$ cat src/rtl/debounce_sync.sv
// ---------------------------------------------------------------------------
// debounce_sync
// Conditions one raw asynchronous input for synchronous use. A reset-capable
// flip-flop chain brings the input into the clock domain. A counter-qualified
// FSM then accepts a new level only after STABLE_CNT consecutive identical
// samples. The block emits the clean level plus one-clock rise/fall pulses.
//
// Ports
//   clock      : system clock, rising-edge active
//   reset_n    : asynchronous active-low reset
//   noisy_in   : raw asynchronous input (may bounce/glitch)
//   level_out  : debounced, synchronized level (registered)
//   rise_pulse : one-clock pulse on level_out 0->1 (registered)
//   fall_pulse : one-clock pulse on level_out 1->0 (registered)
// ---------------------------------------------------------------------------
module debounce_sync #(
  parameter int unsigned SYNC_STAGES = 2,
  parameter int unsigned STABLE_CNT  = 50000,
  parameter int unsigned CNT_WIDTH   = 16,
  parameter logic        RSTVAL      = 1'b0
) (
  input  logic clock,
  input  logic reset_n,
  input  logic noisy_in,
  output logic level_out,
  output logic rise_pulse,
  output logic fall_pulse
);

  typedef enum logic [1:0] {
    STABLE_LO = 2'd0,
    WAIT_HI   = 2'd1,
    STABLE_HI = 2'd2,
    WAIT_LO   = 2'd3
  } state_e;

  localparam state_e                RST_STATE = RSTVAL ? STABLE_HI : STABLE_LO;
  localparam logic [CNT_WIDTH-1:0]  CNT_LAST  = CNT_WIDTH'(STABLE_CNT - 1);
  localparam logic [CNT_WIDTH-1:0]  CNT_ONE   = CNT_WIDTH'(1);
  localparam logic [CNT_WIDTH-1:0]  CNT_ZERO  = '0;

  logic [SYNC_STAGES-1:0] sync_q, sync_d;
  state_e                 state_q, state_d;
  logic [CNT_WIDTH-1:0]   cnt_q, cnt_d;
  logic                   level_q, level_d;
  logic                   rise_q, rise_d;
  logic                   fall_q, fall_d;
  logic                   sample;

  // Plain shift chain: no logic between stages.
  assign sync_d = {sync_q[SYNC_STAGES-2:0], noisy_in};
  assign sample = sync_q[SYNC_STAGES-1];

  // Next-state logic; a WAIT state enters with count 1 because the sample
  // that triggered the exit from STABLE is the first of the new level.
  always_comb begin
    state_d = state_q;
    cnt_d   = cnt_q;
    level_d = level_q;
    rise_d  = 1'b0;
    fall_d  = 1'b0;
    unique case (state_q)
      STABLE_LO: begin
        if (sample) begin
          state_d = WAIT_HI;
          cnt_d   = CNT_ONE;
        end else begin
          cnt_d   = CNT_ZERO;
        end
      end
      WAIT_HI: begin
        if (!sample) begin
          state_d = STABLE_LO;
          cnt_d   = CNT_ZERO;
        end else if (cnt_q == CNT_LAST) begin
          state_d = STABLE_HI;
          cnt_d   = CNT_ZERO;
          level_d = 1'b1;
          rise_d  = 1'b1;
        end else begin
          cnt_d   = cnt_q + CNT_ONE;
        end
      end
      STABLE_HI: begin
        if (!sample) begin
          state_d = WAIT_LO;
          cnt_d   = CNT_ONE;
        end else begin
          cnt_d   = CNT_ZERO;
        end
      end
      WAIT_LO: begin
        if (sample) begin
          state_d = STABLE_HI;
          cnt_d   = CNT_ZERO;
        end else if (cnt_q == CNT_LAST) begin
          state_d = STABLE_LO;
          cnt_d   = CNT_ZERO;
          level_d = 1'b0;
          fall_d  = 1'b1;
        end else begin
          cnt_d   = cnt_q + CNT_ONE;
        end
      end
      default: begin
        state_d = RST_STATE;
        cnt_d   = CNT_ZERO;
      end
    endcase
  end

  // State and output registers; reset abandons any pending transition.
  always_ff @(posedge clock or negedge reset_n) begin
    if (!reset_n) begin
      sync_q  <= {SYNC_STAGES{RSTVAL}};
      state_q <= RST_STATE;
      cnt_q   <= CNT_ZERO;
      level_q <= RSTVAL;
      rise_q  <= 1'b0;
      fall_q  <= 1'b0;
    end else begin
      sync_q  <= sync_d;
      state_q <= state_d;
      cnt_q   <= cnt_d;
      level_q <= level_d;
      rise_q  <= rise_d;
      fall_q  <= fall_d;
    end
  end

  assign level_out  = level_q;
  assign rise_pulse = rise_q;
  assign fall_pulse = fall_q;

endmodule

$ cat config.mk
export PLATFORM = asap7
export DESIGN_NAME = debounce_sync
export DESIGN_NICKNAME = d
export VERILOG_FILES = /design/src/rtl/debounce_sync.sv
export SDC_FILE = /design/constraint.sdc
export NUM_CORES = 1
export LEC_CHECK = 0
export ABC_CLOCK_PERIOD_IN_PS = 250
export BUFFER_PORTS_ARGS = -buffer_cell BUFx3_ASAP7_75t_R
export CAP_MARGIN = 25
export CORE_MARGIN = 1
export CORE_UTILIZATION = 59
export CORNER = BC
export CTS_CLUSTER_DIAMETER = 5
export DETAILED_ROUTE_END_ITERATION = 8
export GPL_TIMING_DRIVEN = 0
export PLACE_DENSITY = 0.84
export SYNTH_ARGS = -nofsm -noshare
export SYNTH_HDL_FRONTEND = slang
export SYNTH_SLANG_ARGS = --single-unit
$ cat constraint.sdc
# times in ps, capacitances in fF
create_clock -name clock -period 250 [get_ports clock]
set_clock_uncertainty 10 [all_clocks]
set_input_delay 50 -clock clock [delete_from_list [all_inputs] [get_ports clock]]
set_output_delay 50 -clock clock [all_outputs]
set_load 3 [all_outputs]
==> run summary, run 1 <==
Power Density: 8150 mW/mm2
Core Region: 27.1 um2
Remaining DRCs: 0
Clock Latency Late Sink: 37 ps
Antenna diodes: 0
largest net degree at the start of global routing: 24
# port buffers: 5
Max Fclk: 4520 MHz
fill cell instance count of the final layout: 130
final hold violation count: 0
Synth cell types: 26
RSZ-0062 raised after global routing: false
DR WL/cell: 1.33 um
post-route antenna net violation count: 0
FF-to-FF path depth: 5
setup TNS: 0 ps
die width: 7.36 um
Ports: 6
post-DR vias/cell: 6.06
Sw Ratio: 0.345
vias in the first global route: 976
H-tree depth: 1
post-synthesis adder-cell area fraction: 0
detailed placement HPWL: 178 um
syn_area_per_cell: 0.150 um2
clk sinks: 23
post-synthesis xor/xnor area fraction: 0.0378
minimum clock period after layout: 221 ps
Nets: 149
share of cells above drive strength 1: 0.234
Final Wtd Congestion: 0.491
CTS tree: done
Gate Count Post-Synth: 113
Total GRT Usage: 0.0620
slowest stage cell, crit path: DFFASRHQNx1
status: finished, final reports clean
crit path kind: flip-flop to flip-flop
pre-CTS setup slack: 33.6 ps
synthesis-stage register bit count: 23
fin crit share: 0.886
Synth Cell Area: 17.0 um2
first-pass GRT wire length: 422 um
total gr overflow: 0
M2 wire length: 86 um
R2R Path Start: cnt_q[0]$_DFF_PN0_
WP data required: 274 ps
commonest cells after routing, fill and taps aside: DFFASRHQNx1, TIEHIx1, INVx1, AND3x1, BUFx2
post-synthesis sequential area ratio: 0.514
CP Launch Type: flip-flop
Yosys warnings: 1
sequential fraction of design power: 0.523
worst slew pin tran: 52.6 ps
Post-CTS Setup Inserts: 0
die height: 7.36 um
worst endpoint data arrival time: 245 ps
area fraction in compound gates after synthesis: 0.118
FF-to-FF setup slack: 29 ps
clock transition at the registers of the reported paths: 30 ps
Max-slew headroom: 0.836
endpoint class of the critical path: flip-flop
Pleak: 8.46 nW
dpl cell area: 19.5 um2
type of the worst min-delay path: input pin to asynchronous set/reset pin
Max Cap Viol: 0
fin area: 19.9 um2
routed wl M4: 23 um
Routed WL: 243 um
final worst slack: 28.6 ps
Clock power frac: 0.392
Worst path max stage delay: 61 ps
reg-to-reg endpoint: cnt_q[1]$_DFF_PN0_
Initial Util: 0.625
Rows: 19
main combinational cell family by area after synthesis: simple AND/OR/NAND/NOR gates
M3 WL: 129 um
DIE AREA: 54.2 um2
deepest clock path buffer count: 2
Comb pwr share: 0.086
Slew Limit Fails: 0
crit path cell chain: OR4x2 -> OR5x1 -> OA31x2 -> BUFx3 -> AND2x2
Highest Signal Layer: M5
via count: 1,109
Area Growth Syn to Fin: 17.0%
CTS buffer count: 3
First DRT Iteration DRCs: 15
Root Buffer: BUFx2
cell internal pwr: 106 uW
peak fanout along the critical path: 10
drt pass-1 iters: 2
post-synthesis simple-gate area fraction: 0.259
P_sw: 55.8 uW
final setup fails: 0
Peak VDD IR: 4250 uV
==> cell usage after synthesis <==
library cell	number	area share
AND2x2	3	0.015
AND3x1	10	0.052
AND4x1	2	0.012
AND5x1	1	0.0069
AO21x1	2	0.010
BUFx2	4	0.017
BUFx3	1	0.0052
DFFASRHQNx1	23	0.51
INVx1	18	0.046
NAND2x1	5	0.026
NAND3x1	1	0.0095
NOR2x1	4	0.021
NOR3x1	1	0.0095
OA211x2	5	0.034
OA21x2	2	0.012
OA31x2	1	0.013
OAI21x1	7	0.048
OR2x2	2	0.010
OR3x1	6	0.031
OR3x4	1	0.0077
OR4x1	3	0.018
OR4x2	1	0.0069
OR5x1	5	0.034
TIEHIx1	1	0.0026
XNOR2x2	3	0.028
XOR2x2	1	0.0095
==> state kept, by name (all words and copies together), names as in the netlist <==
name        cells
cnt_q          16
fall_pulse      1
level_out       1
rise_pulse      1
state_q         2
sync_q          2
==> metal layers <==
layer  GRT usage  up-vias
M7             0        -
M6             0        0
M5        0.0198        0
M4        0.0185        7
M3         0.127       62
M2         0.138      613
M1             -      427
==> stage by stage <==
| step | hold slack, ps | util | cells | power [mW] |
|---|---|---|---|---|
| after detailed placement | 22.1 | 0.718 | 178 | 0.101 |
| after floorplan | 20.8 | - | 135 | 0.0963 |
| after CTS | 2.02 | 0.731 | 183 | 0.163 |
| final | 2.35 | 0.731 | 183 | 0.162 |
| after global placement | 21.0 | 0.718 | 178 | 0.100 |
| after global routing | 0.178 | 0.731 | 183 | 0.168 |
==> worst max-delay path: cells and delay by family, from the launching register on <==
family	cells	cell delay [ps]
compound gates	1	24
flops	1	61
buf+inv	1	22
simple gates	3	100
==> area by class of cell <==
cell class / instances / area (um2) / share of cell area
Buffer: 5 / 0.379 / 0.0191
Tap cell: 38 / 1.11 / 0.0558
Tie cell: 23 / 1.01 / 0.0507
Clock buffer: 3 / 0.219 / 0.0110
Timing Repair Buffer: 6 / 0.510 / 0.0257
Clock inverter: 1 / 0.0875 / 0.00441
Multi-Input combinational cell: 66 / 7.04 / 0.355
Sequential cell: 23 / 8.72 / 0.439
Inverter: 18 / 0.787 / 0.0396
==> kinds of logic (layout without fill, tap and decap cells) <==
kind of cell | count (synthesis) | in the layout
compound gates | 17 | 17
xor+xnor | 4 | 4
buf+inv | 23 | 33
flops | 23 | 23
other cells | 1 | 23
simple gates | 45 | 45
==> worst max-delay path by stage <==
stage	cells past startpoint	startpoint	slack (ps)	to
final	5	cnt_q[0]$_DFF_PN0_	29	cnt_q[1]$_DFF_PN0_
after global routing	5	cnt_q[0]$_DFF_PN0_	23	cnt_q[1]$_DFF_PN0_
after CTS	5	cnt_q[0]$_DFF_PN0_	29	cnt_q[5]$_DFF_PN0_
after detailed placement	4	cnt_q[0]$_DFF_PN0_	34	level_out$_DFFE_PN0P_
after global placement	4	cnt_q[0]$_DFF_PN0_	34	level_out$_DFFE_PN0P_
after floorplan	4	cnt_q[0]$_DFF_PN0_	42	level_out$_DFFE_PN0P_
==> power by group through the flow <==
stage                     registers (mW)  logic (mW)  clock network [mW]
after floorplan                   0.0870     0.00930                   0
after global placement            0.0872      0.0133                   0
after detailed placement          0.0873      0.0133                   0
after CTS                         0.0846      0.0137              0.0650
after global routing              0.0848      0.0146              0.0682
final                             0.0846      0.0139              0.0634
==> repair_timing <==
action | 4_1_cts | 5_1_grt
hold endpoints to repair | 1 | 0
hold buffers | 1 | 0
resized for setup | 0 | 0
endpoints found under the setup margin | 0 | 0
Note: power is estimated with default switching activity, not from simulation.
==> run 2: changes to the inputs <==
--- a/config.mk
+++ b/config.mk
@@ -8,13 +8,13 @@
 export ABC_CLOCK_PERIOD_IN_PS = 250
 export BUFFER_PORTS_ARGS = -buffer_cell BUFx3_ASAP7_75t_R
 export CAP_MARGIN = 25
-export CORE_MARGIN = 1
-export CORE_UTILIZATION = 59
+export CORE_MARGIN = 2.5
+export CORE_UTILIZATION = 50
 export CORNER = BC
 export CTS_CLUSTER_DIAMETER = 5
 export DETAILED_ROUTE_END_ITERATION = 8
 export GPL_TIMING_DRIVEN = 0
-export PLACE_DENSITY = 0.84
+export PLACE_DENSITY = 0.74
 export SYNTH_ARGS = -nofsm -noshare
 export SYNTH_HDL_FRONTEND = slang
 export SYNTH_SLANG_ARGS = --single-unit
==> run 2 against run 1 <==
Core utilization decreased by 9.4 points; non-clock buffer count is the same; wire length up 5.8%; global-route usage fell by 3.4 points.
==> run summary, run 2 (synthesized netlist as in run 1, its figures left out) <==
Pleak: 8.44 nW
Sw Ratio: 0.328
RSZ-0062 raised after global routing: false
Power Density: 8100 mW/mm2
Max-slew headroom: 0.845
type of the worst min-delay path: input pin to asynchronous set/reset pin
Antenna diodes: 0
first-pass GRT wire length: 424 um
Post-CTS Setup Inserts: 0
Top reg by flops: cnt_q
H-tree depth: 1
post-route antenna net violation count: 0
die width: 10.8 um
Total GRT Usage: 0.0278
max reg flops: 16
detailed placement HPWL: 193 um
First DRT Iteration DRCs: 26
largest net degree at the start of global routing: 24
via count: 1,086
minimum clock period after layout: 221 ps
Rows: 20
P_sw: 52.8 uW
FF-to-FF setup slack: 29 ps
post-DR vias/cell: 5.87
fill cell instance count of the final layout: 182
deepest clock path buffer count: 2
CTS tree: done
Max Cap Viol: 0
Slew Limit Fails: 0
DIE AREA: 117 um2
Final Power: 161 uW
peak fanout along the critical path: 7
clk sinks: 23
Peak VDD IR: 4730 uV
top flop regs: cnt_q: 16 flops, state_q: 2 flops, sync_q: 2 flops
status: finished, final reports clean
total gr overflow: 0
Core Region: 31.2 um2
final setup fails: 0
Ports: 6
Initial Util: 0.544
drt pass-1 iters: 3
endpoint class of the critical path: flip-flop
sequential fraction of design power: 0.525
fin crit share: 0.886
share of cells above drive strength 1: 0.234
final hold violation count: 0
Final Wtd Congestion: 0.463
Clock power frac: 0.389
Hold WS: 4.30 ps
die height: 10.8 um
WP data required: 263 ps
Comb pwr share: 0.086
Remaining DRCs: 0
crit path kind: flip-flop to flip-flop
commonest cells after routing, fill and taps aside: DFFASRHQNx1, TIEHIx1, INVx1, AND3x1, BUFx2
DR WL/cell: 1.39 um
clock transition at the registers of the reported paths: 28 ps
cell internal pwr: 108 uW
Nets: 149
Clock Latency Late Sink: 35 ps
Root Buffer: BUFx2
# port buffers: 5
setup TNS: 0 ps
worst slew pin tran: 49.5 ps
Routed WL: 257 um
CP Launch Type: flip-flop
vias in the first global route: 975
Area Growth Syn to Fin: 17.3%
worst endpoint data arrival time: 234 ps
CTS buffer count: 3
Max Fclk: 4520 MHz
-- run 2: cell count changes in the layout (fill, tap and decap cells not counted), sizes merged --
| cell | delta |
|---|---|
| BUF | +1 |
| INV | -1 |
-- run 2: routing by layer --
layer | track usage | routed length (um)
M2 | 0.0593 | 100
M5 | 0.00861 | 3
M4 | 0.0102 | 17
M3 | 0.0567 | 136
M6 | 0 | 0
M7 | 0 | 0
-- run 2: power groups by stage --
stage,clock [mW],combinational (mW),sequential (mW)
final,0.0627,0.0138,0.0846
after global routing,0.0664,0.0147,0.0848
after CTS,0.0626,0.0138,0.0846
after detailed placement,0,0.0134,0.0873
after global placement,0,0.0134,0.0872
after floorplan,0,0.00930,0.0870
-- run 2: what timing repair did --
| item | in CTS | in global routing |
|---|---|---|
| resized for setup | 0 | 0 |
| endpoints found under the hold margin | 1 | 0 |
| hold buffers | 1 | 0 |
-- run 2: worst max-delay path, cell delays in order, from the launching register on --
cell and delay, ps:
DFFASRHQNx1 59, OR5x1 36, BUFx2 22, OR4x1 44, OAI21x1 14, OA211x2 21
-- run 2: cell type report --
class                           instances  area [um2]  area share
Multi-Input combinational cell         66        7.04       0.354
Buffer                                  5       0.379      0.0190
Sequential cell                        23        8.72       0.438
Tie cell                               23        1.01      0.0505
Inverter                               18       0.787      0.0396
Clock buffer                            4       0.292      0.0147
Tap cell                               40        1.17      0.0586
Timing Repair Buffer                    6       0.510      0.0256
-- run 2: worst paths after layout --
kind / from / endpoint / depth (start not counted)
setup reg to reg: cnt_q[1]$_DFF_PN0_ / cnt_q[14]$_DFF_PN0_ / 5
min in group clock: noisy_in / sync_q[0]$_DFF_PN0_ / 2
hold / removal: reset_n / cnt_q[1]$_DFF_PN0_ / 1
setup / recovery: cnt_q[1]$_DFF_PN0_ / cnt_q[14]$_DFF_PN0_ / 5
hold reg to reg: sync_q[0]$_DFF_PN0_ / sync_q[1]$_DFF_PN0_ / 1
max in group asynchronous: reset_n / sync_q[0]$_DFF_PN0_ / 1
-- run 2: through the flow --
step                worst slack [ps]   util  std cells  cell area (um2)
floorplan                       41.8      -        135             17.9
global placement                33.2  0.626        180             19.5
detailed placement              34.4  0.626        180             19.5
CTS                             30.7  0.638        185             19.9
global route                    26.5  0.638        185             19.9
finish                          28.6  0.638        185             19.9
==> run 3: changes to the inputs <==
==> constraint.sdc (replaced) <==
# times in ps, capacitances in fF
create_clock -name clock -period 250 [get_ports clock]
set_clock_uncertainty 10 [all_clocks]
set_input_delay 12.5 -clock clock [delete_from_list [all_inputs] [get_ports clock]]
set_output_delay 12.5 -clock clock [all_outputs]
set_load 3 [all_outputs]
==> run 3 against run 2 <==
Count of clock-buffer cells in the layout unchanged; die area is the same; setup slack hardly changed; highest routed layer unchanged; largest cell class unchanged; global-route usage about the same; critical endpoint unchanged; critical path type unchanged.
==> run summary, run 3 (synthesized netlist as in run 1, its figures left out) <==
status: finished, final reports clean
vias in the first global route: 1,025
Remaining DRCs: 0
drt pass-1 iters: 3
largest net degree at the start of global routing: 24
worst slew pin tran: 71.7 ps
first-pass GRT wire length: 434 um
CTS tree: done
Peak VDD IR: 5170 uV
DR WL/cell: 1.38 um
Max Fclk: 4520 MHz
fill cell instance count of the final layout: 178
sequential fraction of design power: 0.519
worst endpoint data arrival time: 234 ps
Slew Limit Fails: 0
Top reg by flops: cnt_q
pre-CTS setup slack: 34.4 ps
peak fanout along the critical path: 7
via count: 1,127
commonest cells after routing, fill and taps aside: DFFASRHQNx1, TIEHIx1, INVx1, BUFx2, AND3x1
fin area: 20.3 um2
CP Launch Type: flip-flop
CTS buffer count: 3
Pleak: 8.70 nW
max reg flops: 16
slowest stage cell, crit path: DFFASRHQNx1
Antenna diodes: 0
die width: 10.8 um
First DRT Iteration DRCs: 19
top flop regs: cnt_q: 16 flops, state_q: 2 flops, sync_q: 2 flops
minimum clock period after layout: 221 ps
DIE AREA: 117 um2
FF-to-FF setup slack: 29 ps
Max Cap Viol: 0
clock transition at the registers of the reported paths: 28 ps
clk sinks: 23
final worst slack: 28.6 ps
final hold violation count: 0
dpl cell area: 19.5 um2
delay-heaviest family, CP: simple AND/OR/NAND/NOR gates
post-DR vias/cell: 5.90
setup TNS: 0 ps
crit path kind: flip-flop to flip-flop
Final Wtd Congestion: 0.463
type of the worst min-delay path: input pin to asynchronous set/reset pin
post-route antenna net violation count: 0
Root Buffer: BUFx2
Area Growth Syn to Fin: 19.8%
P_sw: 53.2 uW
Nets: 155
WP data required: 263 ps
detailed placement HPWL: 193 um
final setup fails: 0
Initial Util: 0.544
Rows: 20
Sw Ratio: 0.326
endpoint class of the critical path: flip-flop
fin crit share: 0.886
H-tree depth: 1
Core Region: 31.2 um2
RSZ-0062 raised after global routing: false
Clock Latency Late Sink: 35 ps
crit path cell chain: OR5x1 -> BUFx2 -> OR4x1 -> OAI21x1 -> OA211x2
Routed WL: 263 um
Power Density: 8020 mW/mm2
cell internal pwr: 110 uW
Total GRT Usage: 0.0283
Clock power frac: 0.384
Final Power: 163 uW
Max-slew headroom: 0.776
die height: 10.8 um
deepest clock path buffer count: 2
Worst path max stage delay: 59 ps
# port buffers: 5
buffers plus inverters on the worst setup path: 1
total gr overflow: 0
Ports: 6
Comb pwr share: 0.097
share of cells above drive strength 1: 0.265
-- run 3: worst register-to-register path: stages (launching register included) --
cell and delay [ps]:
DFFASRHQNx1 59, OR5x1 37, BUFx2 22, OR4x1 45, OAI21x1 15, OA211x2 21
-- run 3: cell type report --
type                       instances  area (um2)  share of cell area
sequential                        23        8.72               0.429
multi-input combinational         66        7.04               0.346
tap                               40        1.17              0.0573
tie                               23        1.01              0.0495
timing repair buffer              12       0.948              0.0466
inverter                          18       0.787              0.0387
buffer                             5       0.379              0.0186
clock buffer                       4       0.292              0.0143
-- run 3: power by group through the flow --
stage,sequential (mW),combinational (mW),clock (mW)
after CTS,0.0846,0.0158,0.0626
after global routing,0.0848,0.0168,0.0663
final,0.0846,0.0159,0.0626
after floorplan,0.0870,0.00930,0
after detailed placement,0.0873,0.0134,0
after global placement,0.0872,0.0134,0
-- run 3: per-stage QoR --
stage | cells | util | hold slack [ps]
global route | 191 | 0.652 | 7.87
global placement | 180 | 0.626 | 2.76
detailed placement | 180 | 0.626 | 2.82
floorplan | 135 | - | -14.4
CTS | 191 | 0.652 | 7.14
finish | 191 | 0.652 | 6.53
-- run 3: routing by layer --
layer | vias up | routed length [um] | track usage
M7 | - | 0 | 0
M6 | 0 | 0 | 0
M5 | 0 | 4 | 0.00861
M4 | 7 | 15 | 0.0102
M3 | 37 | 139 | 0.0583
M2 | 644 | 104 | 0.0600
M1 | 439 | - | -
-- run 3: path summary, 6_finish.rpt --
check / endpoint / startpoint / depth (start not counted)
min in group clock: sync_q[0]$_DFF_PN0_ / noisy_in / 5
max in group asynchronous: cnt_q[13]$_DFF_PN0_ / reset_n / 4
setup / recovery: cnt_q[14]$_DFF_PN0_ / cnt_q[1]$_DFF_PN0_ / 5
setup reg to reg: cnt_q[14]$_DFF_PN0_ / cnt_q[1]$_DFF_PN0_ / 5
hold / removal: cnt_q[1]$_DFF_PN0_ / reset_n / 4
hold reg to reg: sync_q[1]$_DFF_PN0_ / sync_q[0]$_DFF_PN0_ / 1
-- run 3: what timing repair did --
action                    CTS  global route
resized for setup           0             0
setup buffers               0             0
hold endpoints to repair   24             0
hold buffers                7             0
